This design was run with a modified .lib file in place of the original IHP SG13G2 PDK's. Gate delays, capacitances and power were changed (see the excerpt below), so these are not the results of the original IHP SG13G2. The PDK's .lef, .gds and wire RC files are unchanged.

**src/rtl/mult_share_pkg.sv**
```systemverilog
// Shared types and the round-robin pick used by the multiplier-sharing arbiter.
// rr_pick scans a fixed-width request vector so any requester count up to RR_MAX fits.
package mult_share_pkg;

  typedef enum logic [1:0] {
    IDLE = 2'd0,
    CALC = 2'd1,
    RESP = 2'd2
  } ms_state_t;

  localparam int unsigned RR_MAX = 64;
  localparam int unsigned RR_IW  = $clog2(RR_MAX);

  // First set bit of valid at or after ptr, wrapping at nreq; 0 when nothing is set.
  function automatic int unsigned rr_pick(input logic [RR_MAX-1:0] valid,
                                          input int unsigned       ptr,
                                          input int unsigned       nreq);
    int unsigned idx;
    int unsigned pick;
    logic        found;
    pick  = 0;
    found = 1'b0;
    for (int unsigned i = 0; i < RR_MAX; i++) begin
      idx = ptr + i;
      if (idx >= nreq) idx = idx - nreq;
      if (!found && (i < nreq) && valid[idx[RR_IW-1:0]]) begin
        pick  = idx;
        found = 1'b1;
      end
    end
    return pick;
  endfunction

endpackage

```
**src/rtl/NxN_multiplier.sv**
```systemverilog
// Purely combinational unsigned N x N multiplier producing the full 2N-bit product.
// No state, no handshake: the product follows the operands in the same cycle.
module NxN_multiplier #(
  parameter int N = 4
) (
  input  logic [N-1:0]   multiplicand,
  input  logic [N-1:0]   multiplier,
  output logic [2*N-1:0] product
);

  localparam int PW = 2 * N;

  assign product = PW'(multiplicand) * PW'(multiplier);

endmodule

```
**src/rtl/mult_share_arbiter.sv**
```systemverilog
// Round-robin shares one combinational multiplier among R requesters; result two cycles after accept.
// While a response is held (rsp_ready low) no new request is accepted and req_ready stays zero.
module mult_share_arbiter
  import mult_share_pkg::*;
#(
  parameter  int N   = 4,
  parameter  int R   = 4,
  localparam int IDW = $clog2(R)
) (
  input  logic                clk,
  input  logic                rst_n,
  input  logic [R-1:0]        req_valid,
  input  logic [R-1:0][N-1:0] req_a,
  input  logic [R-1:0][N-1:0] req_b,
  output logic [R-1:0]        req_ready,
  output logic                rsp_valid,
  input  logic                rsp_ready,
  output logic [2*N-1:0]      rsp_product,
  output logic [IDW-1:0]      rsp_id
);

  ms_state_t        state_q, state_d;
  logic [IDW-1:0]   rr_ptr_q, rr_ptr_d;
  logic [IDW-1:0]   id_q, id_d;
  logic [N-1:0]     op_a_q, op_a_d;
  logic [N-1:0]     op_b_q, op_b_d;
  logic [2*N-1:0]   prod_q, prod_d;
  logic [2*N-1:0]   product;
  logic [IDW-1:0]   gnt;
  logic             any_vld;
  logic             accept;

  assign any_vld = |req_valid;
  assign gnt     = IDW'(rr_pick(RR_MAX'(req_valid), 32'(rr_ptr_q), 32'(R)));

  always_comb begin
    req_ready = '0;
    if ((state_q == IDLE) && any_vld) req_ready[gnt] = 1'b1;
  end

  assign accept = |(req_valid & req_ready);

  // Operands come only from the captured registers, so requesters may change inputs after accept.
  NxN_multiplier #(
    .N(N)
  ) u_mult (
    .multiplicand(op_a_q),
    .multiplier  (op_b_q),
    .product     (product)
  );

  always_comb begin
    state_d  = state_q;
    rr_ptr_d = rr_ptr_q;
    id_d     = id_q;
    op_a_d   = op_a_q;
    op_b_d   = op_b_q;
    prod_d   = prod_q;
    unique case (state_q)
      IDLE: begin
        if (accept) begin
          state_d  = CALC;
          op_a_d   = req_a[gnt];
          op_b_d   = req_b[gnt];
          id_d     = gnt;
          rr_ptr_d = (gnt == IDW'(R - 1)) ? '0 : gnt + IDW'(1);
        end
      end
      CALC: begin
        state_d = RESP;
        prod_d  = product;
      end
      RESP: begin
        if (rsp_ready) state_d = IDLE;
      end
      default: state_d = IDLE;
    endcase
  end

  always_ff @(posedge clk or negedge rst_n) begin
    if (!rst_n) begin
      state_q  <= IDLE;
      rr_ptr_q <= '0;
      id_q     <= '0;
      op_a_q   <= '0;
      op_b_q   <= '0;
      prod_q   <= '0;
    end else begin
      state_q  <= state_d;
      rr_ptr_q <= rr_ptr_d;
      id_q     <= id_d;
      op_a_q   <= op_a_d;
      op_b_q   <= op_b_d;
      prod_q   <= prod_d;
    end
  end

  assign rsp_valid   = (state_q == RESP);
  assign rsp_product = prod_q;
  assign rsp_id      = id_q;

endmodule

```
**config.mk**
```make
export PLATFORM = ihp-sg13g2
export DESIGN_NAME = mult_share_arbiter
export DESIGN_NICKNAME = d
export VERILOG_FILES = /design/src/rtl/mult_share_pkg.sv /design/src/rtl/NxN_multiplier.sv /design/src/rtl/mult_share_arbiter.sv
export SDC_FILE = /design/constraint.sdc
export NUM_CORES = 1
export LEC_CHECK = 0
export BUFFER_PORTS_ARGS = -buffer_cell sg13g2_buf_4
export CAP_MARGIN = 30
export CORE_AREA = 17 17 154 89
export CTS_CLUSTER_DIAMETER = 50
export DETAILED_ROUTE_END_ITERATION = 10
export DIE_AREA = 0 0 171 106
export LIB_FILES = /design/modified/sg13g2_stdcell_typ_1p20V_25C.lib
export PLACE_DENSITY_LB_ADDON = 0.1
export SLEW_MARGIN = 25
export SYNTH_ARGS = -nofsm -noshare
export SYNTH_HDL_FRONTEND = slang
export SYNTH_SLANG_ARGS = --single-unit
```
**constraint.sdc**
```tcl
create_clock -name clk -period 1.81 [get_ports clk]
set_input_delay 0.181 -clock clk [delete_from_list [all_inputs] [get_ports clk]]
set_output_delay 0.181 -clock clk [all_outputs]
set_load 0.005 [all_outputs]
```
**ihp-sg13g2_excerpts/config.mk**
```make
# Excerpt of ihp-sg13g2/config.mk
# The design's config.mk overrides what is set with ?=.
export DONT_USE_CELLS += \
sg13g2_lgcp_1 \
sg13g2_sighold \
sg13g2_slgcp_1 \
sg13g2_dfrbp_2
export IO_PLACER_V ?= Metal2
export IO_PLACER_H ?= Metal3
export MIN_ROUTING_LAYER    ?= Metal2
export MAX_ROUTING_LAYER    ?= Metal5
```
**ihp-sg13g2_excerpts/tech.lef**
```lef
# Excerpt of ihp-sg13g2/lef/sg13g2_tech.lef
LAYER Metal1
  TYPE ROUTING ;
  DIRECTION HORIZONTAL ;
  PITCH 0.42 ;
  WIDTH 0.16 ;
END Metal1
LAYER Metal2
  TYPE ROUTING ;
  DIRECTION VERTICAL ;
  PITCH 0.48 ;
  WIDTH 0.20 ;
END Metal2
LAYER Metal3
  TYPE ROUTING ;
  DIRECTION HORIZONTAL ;
  PITCH 0.42 ;
  WIDTH 0.20 ;
END Metal3
LAYER Metal4
  TYPE ROUTING ;
  DIRECTION VERTICAL ;
  PITCH 0.48 ;
  WIDTH 0.20 ;
END Metal4
LAYER Metal5
  TYPE ROUTING ;
  DIRECTION HORIZONTAL ;
  PITCH 0.42 ;
  WIDTH 0.20 ;
END Metal5
# Excerpt of ihp-sg13g2/lef/sg13g2_stdcell.lef
SITE CoreSite
  CLASS CORE ;
  SIZE 0.48 BY 3.78 ;
END CoreSite
```
**ihp-sg13g2_excerpts/setRC.tcl**
```tcl
# Excerpt of ihp-sg13g2/setRC.tcl
# kohm/um and pF/um, for estimates until the routed wires are extracted.
set_layer_rc -layer Metal2 -resistance 2.53519E-03 -capacitance 1.69121E-04
set_layer_rc -layer Metal3 -resistance 1.54329E-03 -capacitance 1.82832E-04
set_layer_rc -layer Metal4 -resistance 6.31424E-04 -capacitance 1.66454E-04
set_layer_rc -layer Metal5 -resistance 6.84051E-04 -capacitance 8.57431E-05
set_wire_rc -signal -resistance 2.07259E-03 -capacitance 1.73072E-04
set_wire_rc -clock -resistance 2.48603E-03 -capacitance 1.44812E-04
```
**ihp-sg13g2_excerpts/modified/cells.lib**
```liberty
/* Modified .lib (not the original IHP SG13G2 values) */
/* An excerpt, not the whole library; the values are the modified ones that the flow read. It holds,
   for a selection of cell families, the type with the most instances after synthesis (run 1). It
   also covers part of the worst setup path after layout (run 1). Some of that path's arcs have
   their delay table, with only the index points near the path's slews and loads. Of an arc's
   conditions, only those that set its delay on the path are kept. The other tables are samples, cut
   to their first index points. Other cells, attributes and tables are omitted. */
/* /design/modified/sg13g2_stdcell_typ_1p20V_25C.lib (modified) */
library (sg13g2_stdcell_typ_1p20V_25C) {
  delay_model : table_lookup;
  capacitive_load_unit (1,pf);
  leakage_power_unit : "1pW";
  time_unit : "1ns";
  voltage_unit : "1V";
  input_threshold_pct_fall : 50;
  input_threshold_pct_rise : 50;
  nom_voltage : 1.2;
  output_threshold_pct_fall : 50;
  output_threshold_pct_rise : 50;
  slew_lower_threshold_pct_fall : 20;
  slew_lower_threshold_pct_rise : 20;
  slew_upper_threshold_pct_fall : 80;
  slew_upper_threshold_pct_rise : 80;
  power_lut_template (POWER_7x7ds1) {
    variable_1 : input_transition_time;
    variable_2 : total_output_net_capacitance;
  }
  lu_table_template (TIMING_DELAY_7x7ds1) {
    variable_1 : input_net_transition;
    variable_2 : total_output_net_capacitance;
  }
  power_lut_template (passive_POWER_7x1ds1) {
    variable_1 : input_transition_time;
  }
  cell (sg13g2_a21oi_1) {
    area : 9.072;
    cell_leakage_power : 182.018;
    pin (Y) {
      direction : "output";
      function : "!((A1*A2)+B1)";
      timing () {
        related_pin : "B1";
        timing_sense : negative_unate;
        timing_type : combinational;
        when : "(A1 * !A2)";
        cell_rise (TIMING_DELAY_7x7ds1) {
          index_1 ("0.0186, 0.0966");
          index_2 ("0.001, 0.0234");
          values ( \
            "0.0433668, 0.174324", \
            "0.0700447, 0.208857" \
          );
        }
      }
    }
    pin (A1) {
      direction : "input";
      capacitance : 0.00256183;
    }
    pin (A2) {
      direction : "input";
      capacitance : 0.00259207;
    }
    pin (B1) {
      direction : "input";
      capacitance : 0.00244655;
    }
  }
  cell (sg13g2_and2_1) {
    area : 9.072;
    cell_leakage_power : 269.716;
    pin (X) {
      direction : "output";
      function : "(A*B)";
      timing () {
        related_pin : "A";
        timing_sense : positive_unate;
        timing_type : combinational;
        cell_rise (TIMING_DELAY_7x7ds1) {
          index_1 ("0.0186, 0.0966, 0.174");
          index_2 ("0.001, 0.0234");
          values ( \
            "0.121987, 0.248551", \
            "0.181216, 0.309571", \
            "0.220084, 0.349959" \
          );
        }
      }
    }
    pin (A) {
      direction : "input";
      capacitance : 0.00251713;
    }
    pin (B) {
      direction : "input";
      capacitance : 0.00251076;
    }
  }
  cell (sg13g2_buf_2) {
    area : 9.072;
    cell_leakage_power : 232.378;
    pin (X) {
      direction : "output";
      function : "A";
    }
    pin (A) {
      direction : "input";
      capacitance : 0.00196444;
    }
  }
  cell (sg13g2_buf_8) {
    area : 23.5872;
    pin (X) {
      direction : "output";
      function : "A";
      timing () {
        related_pin : "A";
        timing_sense : positive_unate;
        timing_type : combinational;
        cell_rise (TIMING_DELAY_7x7ds1) {
          index_1 ("0.0186, 0.0966");
          index_2 ("0.001, 0.1872");
          values ( \
            "0.105036, 0.241977", \
            "0.176116, 0.315267" \
          );
        }
      }
    }
    pin (A) {
      direction : "input";
      capacitance : 0.00642433;
    }
  }
  cell (sg13g2_dfrbpq_1) {
    area : 48.9888;
    cell_leakage_power : 924.034;
    pin (Q) {
      direction : "output";
      function : "IQ";
    }
    pin (CLK) {
      direction : "input";
      capacitance : 0.00293586;
      internal_power () {
        rise_power (passive_POWER_7x1ds1) {
          index_1 ("0.0186, 0.0966");
          values ( \
            "0.0123724, 0.0119398" \
          );
        }
      }
    }
    pin (D) {
      direction : "input";
      capacitance : 0.0015048;
    }
    pin (RESET_B) {
      direction : "input";
      capacitance : 0.00539186;
    }
    ff (IQ,IQN) {
      clear : "RESET_B'";
      clocked_on : "CLK";
      next_state : "D";
    }
  }
  cell (sg13g2_dfrbpq_2) {
    area : 50.8032;
    pin (Q) {
      direction : "output";
      function : "IQ";
      timing () {
        related_pin : "CLK";
        timing_sense : non_unate;
        timing_type : rising_edge;
        cell_rise (TIMING_DELAY_7x7ds1) {
          index_1 ("0.0186, 0.0966");
          index_2 ("0.001, 0.0468, 0.078");
          values ( \
            "0.229446, 0.327766, 0.387441", \
            "0.280888, 0.379195, 0.438826" \
          );
        }
      }
    }
    pin (CLK) {
      direction : "input";
      capacitance : 0.0029458;
    }
    pin (D) {
      direction : "input";
      capacitance : 0.00150868;
    }
    pin (RESET_B) {
      direction : "input";
      capacitance : 0.00543856;
    }
    ff (IQ,IQN) {
      clear : "RESET_B'";
      clocked_on : "CLK";
      next_state : "D";
    }
  }
  cell (sg13g2_inv_1) {
    area : 5.4432;
    cell_leakage_power : 133.567;
    pin (Y) {
      direction : "output";
      function : "!(A)";
      timing () {
        related_pin : "A";
        timing_sense : negative_unate;
        timing_type : combinational;
        cell_rise (TIMING_DELAY_7x7ds1) {
          index_1 ("0.0186, 0.0966, 0.174");
          index_2 ("0.001, 0.0234, 0.039");
          values ( \
            "0.020976, 0.0865948, 0.1307", \
            "0.0406301, 0.129927, 0.175789", \
            "0.0504485, 0.164251, 0.215462" \
          );
        }
      }
    }
    pin (A) {
      direction : "input";
      capacitance : 0.00260938;
    }
  }
  cell (sg13g2_mux2_1) {
    area : 18.144;
    cell_leakage_power : 347.338;
    pin (X) {
      direction : "output";
      function : "(!S*A0)+(S*A1)";
      timing () {
        related_pin : "A0";
        timing_sense : positive_unate;
        timing_type : combinational;
        cell_rise (TIMING_DELAY_7x7ds1) {
          index_1 ("0.0186, 0.0966");
          index_2 ("0.001, 0.0234");
          values ( \
            "0.0754296, 0.142855", \
            "0.109336, 0.177079" \
          );
        }
      }
    }
    pin (A0) {
      direction : "input";
      capacitance : 0.00250249;
    }
    pin (A1) {
      direction : "input";
      capacitance : 0.00259615;
    }
    pin (S) {
      direction : "input";
      capacitance : 0.00454528;
    }
  }
  cell (sg13g2_nand2_1) {
    area : 7.2576;
    cell_leakage_power : 81.2456;
    pin (Y) {
      direction : "output";
      function : "!(A*B)";
      internal_power () {
        related_pin : "B";
        rise_power (POWER_7x7ds1) {
          index_1 ("0.0186, 0.0966, 0.174");
          index_2 ("0.001, 0.0234, 0.039");
          values ( \
            "0.00253196, 0.00272346, 0.00269143", \
            "0.00233394, 0.00254677, 0.00255351", \
            "0.00248495, 0.00246672, 0.00251489" \
          );
        }
      }
    }
    pin (A) {
      direction : "input";
      capacitance : 0.00219331;
    }
    pin (B) {
      direction : "input";
      capacitance : 0.00226337;
    }
  }
  cell (sg13g2_nand2b_1) {
    area : 9.072;
    pin (Y) {
      direction : "output";
      function : "!(!A_N*B)";
      timing () {
        related_pin : "A_N";
        timing_sense : positive_unate;
        timing_type : combinational;
        cell_fall (TIMING_DELAY_7x7ds1) {
          index_1 ("0.0186, 0.0966");
          index_2 ("0.001, 0.0234");
          values ( \
            "0.095855, 0.24279", \
            "0.145133, 0.292975" \
          );
        }
      }
    }
    pin (A_N) {
      direction : "input";
      capacitance : 0.00170406;
    }
    pin (B) {
      direction : "input";
      capacitance : 0.00229928;
    }
  }
  cell (sg13g2_nor2_1) {
    area : 7.2576;
    cell_leakage_power : 93.7036;
    pin (Y) {
      direction : "output";
      function : "!(A+B)";
    }
    pin (A) {
      direction : "input";
      capacitance : 0.0022197;
    }
    pin (B) {
      direction : "input";
      capacitance : 0.00213091;
    }
  }
  cell (sg13g2_nor2_2) {
    area : 10.8864;
    pin (Y) {
      direction : "output";
      function : "!(A+B)";
      timing () {
        related_pin : "A";
        timing_sense : negative_unate;
        timing_type : combinational;
        cell_rise (TIMING_DELAY_7x7ds1) {
          index_1 ("0.0966, 0.174");
          index_2 ("0.001, 0.0234, 0.039");
          values ( \
            "0.0796647, 0.17386, 0.232475", \
            "0.0947298, 0.204127, 0.26616" \
          );
        }
      }
    }
    pin (A) {
      direction : "input";
      capacitance : 0.00423642;
    }
    pin (B) {
      direction : "input";
      capacitance : 0.00409115;
    }
  }
  cell (sg13g2_o21ai_1) {
    area : 9.072;
    cell_leakage_power : 178.562;
    pin (Y) {
      direction : "output";
      function : "!((A1+A2)*B1)";
      timing () {
        related_pin : "B1";
        timing_sense : negative_unate;
        timing_type : combinational;
        when : "(!A1 * A2)";
        cell_fall (TIMING_DELAY_7x7ds1) {
          index_1 ("0.0186, 0.0966, 0.174");
          index_2 ("0.001, 0.0234");
          values ( \
            "0.0329751, 0.135455", \
            "0.0554242, 0.178097", \
            "0.067345, 0.214551" \
          );
        }
      }
      internal_power () {
        related_pin : "B1";
        rise_power (POWER_7x7ds1) {
          index_1 ("0.0186, 0.0966, 0.174");
          index_2 ("0.001, 0.0234");
          values ( \
            "0.00224398, 0.00292447", \
            "0.00204077, 0.00261173", \
            "0.00223724, 0.00242005" \
          );
        }
      }
    }
    pin (A1) {
      direction : "input";
      capacitance : 0.00316926;
    }
    pin (A2) {
      direction : "input";
      capacitance : 0.00314016;
    }
    pin (B1) {
      direction : "input";
      capacitance : 0.00301705;
    }
  }
  cell (sg13g2_or2_1) {
    area : 9.072;
    cell_leakage_power : 167.747;
    pin (X) {
      direction : "output";
      function : "(A+B)";
      timing () {
        related_pin : "A";
        timing_sense : positive_unate;
        timing_type : combinational;
        cell_rise (TIMING_DELAY_7x7ds1) {
          index_1 ("0.0186, 0.0966, 0.174");
          index_2 ("0.001, 0.0234");
          values ( \
            "0.0620034, 0.134575", \
            "0.102883, 0.176031", \
            "0.129247, 0.20335" \
          );
        }
      }
    }
    pin (A) {
      direction : "input";
      capacitance : 0.00251812;
    }
    pin (B) {
      direction : "input";
      capacitance : 0.00234306;
    }
  }
  cell (sg13g2_xnor2_1) {
    area : 14.5152;
    cell_leakage_power : 202.558;
    pin (Y) {
      direction : "output";
      function : "!(A^B)";
      timing () {
        related_pin : "A";
        timing_sense : non_unate;
        timing_type : combinational;
        cell_rise (TIMING_DELAY_7x7ds1) {
          index_1 ("0.0186, 0.0966");
          index_2 ("0.001, 0.0234, 0.039");
          values ( \
            "0.0783304, 0.268438, 0.39794", \
            "0.11799, 0.31476, 0.444786" \
          );
        }
      }
    }
    pin (A) {
      direction : "input";
      capacitance : 0.00460987;
    }
    pin (B) {
      direction : "input";
      capacitance : 0.00417241;
    }
  }
}
```
Results with the modified .lib:
Word level (Yosys, flattened, before mapping)
Index checks and enable logic that the tools add are counted.
{ "totals": {"register_bits": 22, "input_bits": 39, "output_inout_bits": 15, "word_cells": 74} }
{ "op_classes": {"addsub": 8, "multipliers": 1, "magnitude_cmp": 10, "n_eq_ne": 5, "n_mux": 30, "bitwise_logic": 1, "reduce_logical": 13} }
{ "ops": {"columns": ["cell", "count"], "rows": [
  ["$lt A6 B7 Y1 const B", 4],
  ["$bmux W1 S6", 4],
  ["$mux W6", 4],
  ["$bmux W4 S2", 2],
  ["$mux W2", 7],
  ["$mux W4", 3],
  ["$sub A3 B3 Y4 const B", 3],
  ["$ge A3 B3 Y1 const B", 3],
  ["$mul A4 B4 Y8", 1],
  ["$mux W1", 8],
  ["$reduce_or A4 Y1", 2],
  ["$add A2 B2 Y3 const B", 2],
  ["$pmux W2 S3", 1],
  ["$logic_and A1 B1 Y1", 5],
  ["$and A4 B4 Y4", 1],
  ["$eq A2 B2 Y1 const B", 2],
  ["$reduce_and A2 Y1", 2],
  ["$sub A2 B3 Y4 const B", 1],
  ["$add A2 B1 Y3 const B", 1],
  ["$ge A2 B3 Y1 const B", 1],
  ["$logic_not A1 Y1", 3],
  ["$lt A2 B3 Y1 const B", 1],
  ["$add A2 B1 Y2 const B", 1],
  ["$demux W1 S2", 1],
  ["5 further kinds", 5]
]} }

Logic depth before layout (Yosys ltp)
Gate-level depths: netlist (run 1).
{ "logic_depth": {"depth_word": 23, "mapped_depth": 9, "mapped_depth_nobuf": 7} }

Cells and area by module
From an unflattened synthesis (run 1), not the netlist that was laid out.
{ "unflattened": {"hier_cells": 235, "hier_area_um2": 3479.7} }
{ "by_module_without_submodules": {"columns": ["mod", "n_inst", "cells_per_inst", "area_per_inst_um2", "seq_area_each_um2"], "rows": [
  ["mult_share_arbiter", 1, 123, 2239.0, 1077.8],
  ["NxN_multiplier", 1, 112, 1240.7, 0.0]
]} }

Worst setup path before layout (run 1)
No wires, ideal clock.
{ "synth_path": {"path_type": "flip-flop to flip-flop", "from": "reg op_a_q[2]", "to": "reg prod_q[4], in the netlist rsp_product[4]", "setup_ns": 0.182, "t_arrival_ns": 1.555, "required_ns": 1.628, "path_slack_ns": 0.074, "stages_incl_launch_ff": 9, "path_buffers": 1, "synth_period_minus_slack_ns": 1.736, "path_cell_list": "dfrbpq_1 -> buf_16 -> and2_2 -> a22oi_1 -> nand3_1 -> a221oi_1 -> a221oi_1 -> xnor2_1 -> o21ai_1"} }
{ "synth_between": {"elab_chain_cells": 1} }
{ "synth_lines": {"columns": ["item", "line", "text"], "rows": [
  ["from (decl)", "mult_share_arbiter.sv:25", "logic [N-1:0] op_a_q, op_a_d;"],
  ["from (signal assigned)", "mult_share_arbiter.sv:92", "op_a_q <= op_a_d;"],
  ["$mul A4 B4 Y8", "NxN_multiplier.sv:13", "assign product = PW'(multiplicand) * PW'(multiplier);"],
  ["to (signal assigned)", "mult_share_arbiter.sv:94", "prod_q <= prod_d;"],
  ["to (decl)", "mult_share_arbiter.sv:27", "logic [2*N-1:0] prod_q, prod_d;"]
]} }
No other way between the ends.
A chain may end at the register's enable or synchronous reset.

Worst setup path in the final report (run 1)
{ "layout_path": {"from": "reg rr_ptr_q[1]", "to": "out req_ready[1]"} }
{ "layout_between": {"elab_chain_cells": 19, "word_cells_on_any_way": 42, "cone_classes": "add/sub: 7; order compare: 6; mux: 22; reduce/logical: 7"} }
{ "layout_lines": {"columns": ["item", "line", "text"], "rows": [
  ["from (decl)", "mult_share_arbiter.sv:23", "logic [IDW-1:0] rr_ptr_q, rr_ptr_d;"],
  ["from (signal assigned)", "mult_share_arbiter.sv:90", "rr_ptr_q <= rr_ptr_d;"],
  ["parallel branches: the longest is 13 deep, another holds $sub A3 B3 Y4", null, null],
  ["$mux W2 (*)", "mult_share_pkg.sv:26", "if (!found && (i < nreq) && valid[idx[RR_IW-1:0]]) begin"],
  ["$lt A2 B3 Y1 (not written as such) or $ge A2 B1 Y1 (tied branches)", "mult_share_arbiter.sv:38", "if ((state_q == IDLE) && any_vld) req_ready[gnt] = 1'b1;"],
  ["$logic_and A1 B1 Y1 (not written as such)", "mult_share_arbiter.sv:38", null],
  ["$mux W1 (not written as such)", "mult_share_arbiter.sv:38", null],
  ["$demux W1 S2 (*)", "mult_share_arbiter.sv:38", null],
  ["$mux W4 (*)", "mult_share_arbiter.sv:38", null],
  ["to (decl)", "mult_share_arbiter.sv:15", "output logic [R-1:0] req_ready,"]
]} }
Every way passes the cells marked *. The select of a mux whose other input is x is not followed.

Use of the excerpt's cells after synthesis (run 1)
{ "synth_cells_by_type": {"columns": ["lib_cell", "count", "area_um2"], "rows": [
  ["nand2_1", 30, 217.7],
  ["o21ai_1", 25, 226.8],
  ["dfrbpq_1", 22, 1077.8],
  ["a21oi_1", 13, 117.9],
  ["nand2b_1", 11, 99.8],
  ["nor2_1", 11, 79.8],
  ["mux2_1", 9, 163.3],
  ["xnor2_1", 8, 116.1],
  ["inv_1", 8, 43.5],
  ["and2_1", 6, 54.4],
  ["buf_2", 4, 36.3],
  ["buf_8", 3, 70.8],
  ["or2_1", 3, 27.2],
  ["types not in the excerpt (19)", 53, 858.0],
  ["total", 206, 3189.5]
]} }

Worst setup path after layout (run 1), arc by arc
With extracted wires. A load is pins plus wire; the timer also models wire resistance, so a delay can differ from the table's value at that load.
{ "layout_path_start": {"path_type": "flip-flop to output port", "launch_clock_arrival_ns": 0.3811} }
{ "layout_arcs": {"columns": ["lib_cell", "arc", "edge_in_out", "input_wire_delay_ns", "input_transition_ns", "output_load_pF", "arc_delay_ns", "t_out_ns"], "rows": [
  ["dfrbpq_2", "CLK -> Q", "rise -> rise", 0.0000, 0.0863, 0.0223, 0.3196, 0.7007],
  ["nand2b_1", "A_N -> Y", "rise -> rise", 0.0005, 0.0784, 0.0036, 0.1303, 0.8315],
  ["a21oi_1", "A1 -> Y", "rise -> fall", 0.0000, 0.0512, 0.0031, 0.0598, 0.8913],
  ["a21oi_1", "B1 -> Y", "fall -> rise", 0.0000, 0.0429, 0.0037, 0.0677, 0.9590],
  ["o21ai_1", "B1 -> Y", "rise -> fall", 0.0000, 0.0588, 0.0130, 0.1049, 1.0639],
  ["buf_2", "A -> X", "fall -> fall", 0.0002, 0.1039, 0.0124, 0.2166, 1.2808],
  ["nand2b_1", "A_N -> Y", "fall -> fall", 0.0001, 0.0632, 0.0077, 0.1682, 1.4490],
  ["nor2_2", "A -> Y", "fall -> rise", 0.0000, 0.1561, 0.0078, 0.1235, 1.5725],
  ["buf_8", "A -> X", "rise -> rise", 0.0001, 0.0791, 0.0102, 0.1670, 1.7396]
]} }
{ "layout_capture": {"t_arrival_ns": 1.7398, "required_ns": 1.6290, "path_slack_ns": -0.1108} }

Results with the modified .lib:
==> metrics.txt, run 1 <==
fillers=557; max-fanout violation count=0; period utilization=1.06; final std cell area, no fill=4550 um2; crit path max fanout=6; CP Data Required Time=1630 ps; largest family of logic cells by synthesized area=simple AND/OR/NAND/NOR gates; Die Ht=106 um; Core Area=9280 um2; I/O pin count=54; mux cell area share after synthesis=0.147; WS Path Type=flip-flop to output pin; Slew Limit Headroom=0.845; final worst setup slack=-111 ps; power per cell area=795 nW/um2; Pre-antenna DRT Iters=4; fraction of final layout cells sized beyond drive strength 1=0.280; failing checks=setup timing; largest net degree at the start of global routing=9; Final #Nets=368; Crit. End Element=output pin; Area growth, synth to finish=42.7%; post-synthesis cell type count=32; Max Cap Viol=0; hold path cells=3; die area=18100 um2; R2R setup slack=-20 ps; Hold WC Path Type=input pin to flip-flop; synthesized flop and latch total=22; count leader, synth=nand2_1; Main synth FF type=dfrbpq_1; Synth top area share=0.338; initial antenna violation count=0; Post-synth top cells=nand2_1, o21ai_1, dfrbpq_1; Mapped Nets=245; Setup TNS=-254 ps; Final Util=0.491; WHS Endpoint=state_q[1]; clk sinks=22; Pleak=535 nW; Post-DP Area=4190 um2; RSZ-0062 raised after global routing=true; RR Startpoint=op_b_q[2]; Rows=18; Final Setup Violations=6; diode count=0; grt total ovfl=0; hold_sp=rsp_ready; Peak supply drop=11.1 mV; synth top area cells=dfrbpq_1, mux4_1, o21ai_1, nand2_1, mux2_1; Root Buffer=buf_4; post-synthesis simple-gate area fraction=0.233; total global-route track usage=0.0551; chip width=171 um; CTS buffer count=5; Post-Synthesis Cells=206; tapcell count=0; Worst Clk Skew=5.17 ps; Syn Area/Cell=15.5 um2; Storage cell area=1090 um2; Max Root-Sink Buffers=2; synthesized area=3190 um2; I/O Buffers=53; worst reg2reg path depth=8; average vias per placed instance=5.47; routability congestion estimate=0.566; status=finished, violations left; area leader, netlist=dfrbpq_1; Post-DP HPWL=5940 um; Iteration-0 DRC Markers=98; Setup WS pre-CTS=-78.0 ps; f_max=521 MHz; starting density of the core=0.344; footprint of the multi-input gates=1890 um2; wire per inst=22.1 um; Synth Warn #=1; first-pass GRT wire length=11400 um; htree depth=2; XOR/XNOR share of the synthesized area=0.0410; post-synthesis sequential area ratio=0.338; crit path DAT=1740 ps; post-synthesis compound-gate area fraction=0.159; CTS tree=done; Worst-Skew Late Latency=380 ps; Vias=1801; Slew Viols, Final=0; reg2reg end=rsp_product[5]; fin crit period=1920 ps; Fin. Hold Viols=0; WL final=7260 um; drt drc=0; crit start category=flip-flop; vias in the first global route=1927; Clock Pin Slew Worst Setup and Hold Paths=90 ps; worst slew pin tran=388 ps; remaining antenna violation count after routing=0
-- cells in the final DEF, fill, tap and decap left out, drive strengths merged --
master / instances
buf: 137
nand2: 31
o21ai: 25
dfrbpq: 22
a21oi: 13
nand2b: 11
nor2: 11
mux2: 9
inv: 8
mux4: 8
xnor2: 8
and2: 7
a22oi: 6
a221oi: 5
nor3: 4
nand3b: 4
nand3: 4
or2: 3
nor2b: 3
and4: 3
a21o: 2
nand4: 1
and3: 1
or4: 1
nor4: 1
xor2: 1
-- metrics by stage --
stage               power [mW]  cells  hold slack (ps)
floorplan                 2.58    206              314
global placement          3.14    305              374
detailed placement        3.15    305              382
CTS                       3.51    317              111
global route              3.88    329             92.7
finish                    3.62    329              127
-- metal layers --
metal / track usage / wire length [um]
Metal4: 0 / 113
Metal3: 0.103 / 3770
Metal5: 0 / 0
Metal2: 0.120 / 3380
-- flip-flops by register name, indices dropped and copies added, names as in the netlist --
register / count
state_q: 2
op_b_q: 4
op_a_q: 4
rsp_product: 8
rsp_id: 2
rr_ptr_q: 2
-- report_power, final --
part	internal (mW)	switching [mW]
clock network	0.163	0.111
logic	1.29	0.805
registers	1.11	0.139
total	2.56	1.05
-- area by class of cell --
type / count / share of cell area
inverter: 8 / 0.00957
multi-input combinational: 162 / 0.415
clock buffer: 7 / 0.0223
timing repair buffer: 130 / 0.314
sequential: 22 / 0.239
-- critical path, stage by stage, from the launching register on --
cell and delay (ps):
dfrbpq_2 320, nand2b_1 130, a21oi_1 60, a21oi_1 70, o21ai_1 100, buf_2 220, nand2b_1 170, nor2_2 120
buf_8 170
-- timing repair --
| item | CTS | global route |
|---|---|---|
| setup buffers | 5 | 12 |
| pin swaps | 6 | 8 |
| gates resized for setup | 14 | 11 |
| endpoints found under the setup margin | 8 | 11 |
| hold buffers | 0 | 0 |
-- cells by family after synthesis --
| group | Yosys count |
|---|---|
| xor+xnor | 9 |
| simple gates | 85 |
| buf+inv | 22 |
| compound gates | 51 |
| mux | 17 |
| flops | 22 |
-- how the worst max path moves through the flow --
stage	to	startpoint	slack, ps	cells after the start
final	req_ready[1]	rr_ptr_q[1]	-110	8
after global routing	req_ready[1]	rr_ptr_q[1]	-270	8
after CTS	req_ready[1]	rr_ptr_q[1]	-150	8
after detailed placement	rsp_product[4]	op_b_q[1]	-80	8
after global placement	rsp_product[4]	op_b_q[2]	-40	8
after floorplan	rsp_product[4]	op_a_q[2]	70	8
Note: power is estimated with default switching activity, not from simulation.
==> run 2, diff against run 1 <==
Settings changed: ABC_AREA set to 1, CORE_AREA 17 17 154 89 to 35 35 169 106, DIE_AREA 0 0 171 106 to 0 0 204 141.
Results with the modified .lib:
==> metrics.txt, run 2 <==
status=finished, violations left; failing checks=setup timing; synth top area cells=dfrbpq_1, a21oi_1, inv_1, nor2_1, nor2_2; CP Data Required Time=1630 ps; fraction of final layout cells sized beyond drive strength 1=0.373; Root Buffer=buf_4; Max Cap Viol=0; Final Setup Violations=14; remaining antenna violation count after routing=0; hold_sp=req_a[4]; WL final=8650 um; synthesized flop and latch total=22; RSZ-0062 raised after global routing=true; grt total ovfl=0; Rows=18; Die Ht=141 um; post-synthesis cell type count=22; drt drc=0; clk sinks=22; CTS buffer count=5; chip width=204 um; Area growth, synth to finish=42.2%; commonest cells after routing, fill and taps aside=buf_4, inv_1, buf_1; Metal3 wire length=4960 um; Worst-Skew Late Latency=380 ps; hold path cells=3; fillers=584; Synth Warn #=1; Max Root-Sink Buffers=2; R2R setup slack=-350 ps; Post-DP HPWL=7370 um; vias in the first global route=2068; wire per inst=25.2 um; Clock Pin Slew Worst Setup and Hold Paths=90 ps; placed cell count=326; Fin. Hold Viols=0; Syn Area/Cell=12.7 um2; WHS Endpoint=op_a_q[0]; Post-Synthesis Cells=242; Crit. End Element=output pin; crit path max fanout=8; CTS tree=done; Core Area=9110 um2; Synth top area share=0.350; area leader, netlist=dfrbpq_1; total global-route track usage=0.0402; f_max=425 MHz; Cell Count, Final, Fillers Out=343; Metal4 wire len=89 um; Hold WC Path Type=input pin to flip-flop; I/O pin count=54; tapcell count=0; most common cell after layout, fill and taps aside=buf_4; cts hold-fix bufs=0; first-pass GRT wire length=13100 um; WS Path Type=flip-flop to output pin; Mapped Nets=281; max reg flops=8; Slew Viols, Final=0; crit start category=flip-flop; Metal2 Wirelength=3610 um; final worst setup slack=-542 ps; Worst Clk Skew=5.07 ps; RR Startpoint=rr_ptr_q[0]; post-synthesis sequential area ratio=0.350; routability congestion estimate=0.544; average vias per placed instance=5.38; worst slew pin tran=341 ps; largest net degree at the start of global routing=9; Slew Limit Headroom=0.864; htree depth=2; fin crit period=2350 ps; Final #Nets=382; I/O Buffers=53; crit path DAT=2170 ps; worst reg2reg path depth=12; Final Util=0.480; Post-synth top cells=inv_1, nor2_1, a21oi_1; reg2reg end=op_a_q[3]; max-fanout violation count=0; synthesized area=3080 um2; Vias=1846; Pre-antenna DRT Iters=4; period utilization=1.30; count leader, synth=inv_1; Iteration-0 DRC Markers=73; starting density of the core=0.338; diode count=0; Main synth FF type=dfrbpq_1; die area=28800 um2; initial antenna violation count=0
## run 2: cell types whose count changed in the layout (fill, tap and decap cells not counted), sizes merged, moves of 9 or more
cell    change
a21oi      +25
buf        -32
inv        +38
mux2        -9
nand2      -10
nand2b      -9
nor2       +40
nor2b      +12
o21ai      -19
## run 2: cells by family after synthesis
family,share of synthesized area
AO/OA/AOI/OAI,0.219
buffers and inverters,0.104
AND/OR/NAND/NOR,0.284
flip-flops,0.350
XOR/XNOR,0.0425
## run 2: layer usage
metal   global-route usage  share of wire  up-vias
Metal4                   0          0.010        0
Metal3              0.0862           0.57       14
Metal2              0.0724           0.42      826
Metal1                   -              -     1006
Metal5                   0              0        -
## run 2: worst max-delay path by stage
stage                        end  slack (ps)  depth (start not counted)         from
floorplan              op_a_q[0]         190                         11  rr_ptr_q[0]
CTS                 req_ready[1]        -530                          9  rr_ptr_q[0]
detailed placement     op_b_q[2]        -310                         11  rr_ptr_q[0]
global placement       op_a_q[1]        -180                         12  rr_ptr_q[0]
global route        req_ready[1]        -720                         10  rr_ptr_q[0]
finish              req_ready[1]        -540                         10  rr_ptr_q[0]
## run 2: area by class of cell
class                      instances  area [um2]  share of cell area
multi-input combinational        170        1750               0.400
timing repair buffer              98        1180               0.270
sequential                        22        1090               0.248
inverter                          46         258              0.0589
clock buffer                       7         102              0.0232
## run 2: stage by stage
| stage | hold slack, ps | setup TNS [ps] | area (um2) | setup slack (ps) |
|---|---|---|---|---|
| floorplan | 314 | 0 | 3080 | 190 |
| global placement | 367 | -1800 | 4040 | -178 |
| detailed placement | 366 | -3430 | 4040 | -308 |
| CTS | 50.1 | -4600 | 4250 | -526 |
| global route | 38.4 | -7610 | 4370 | -721 |
| finish | 68.0 | -4620 | 4370 | -542 |
## run 2: worst max-delay path: stages, from the launching register on
cell,delay [ps]
dfrbpq_2,330
buf_1,180
nor2_2,80
a21oi_2,50
nor2b_2,130
nor2_2,90
nand2_2,90
o21ai_1,290
buf_2,310
nor3_2,80
buf_8,170
## run 2: timing repair
action	in CTS	in global routing
hold endpoints to repair	0	0
cloned	0	0
pin swaps	11	11
gates resized for setup	14	22
setup buffers	6	7
setup endpoints to repair	16	21
Power of run 2 is left out: the tool's default activity adds up to more than one toggle a clock period on the data nets, which glitch-free logic cannot reach.
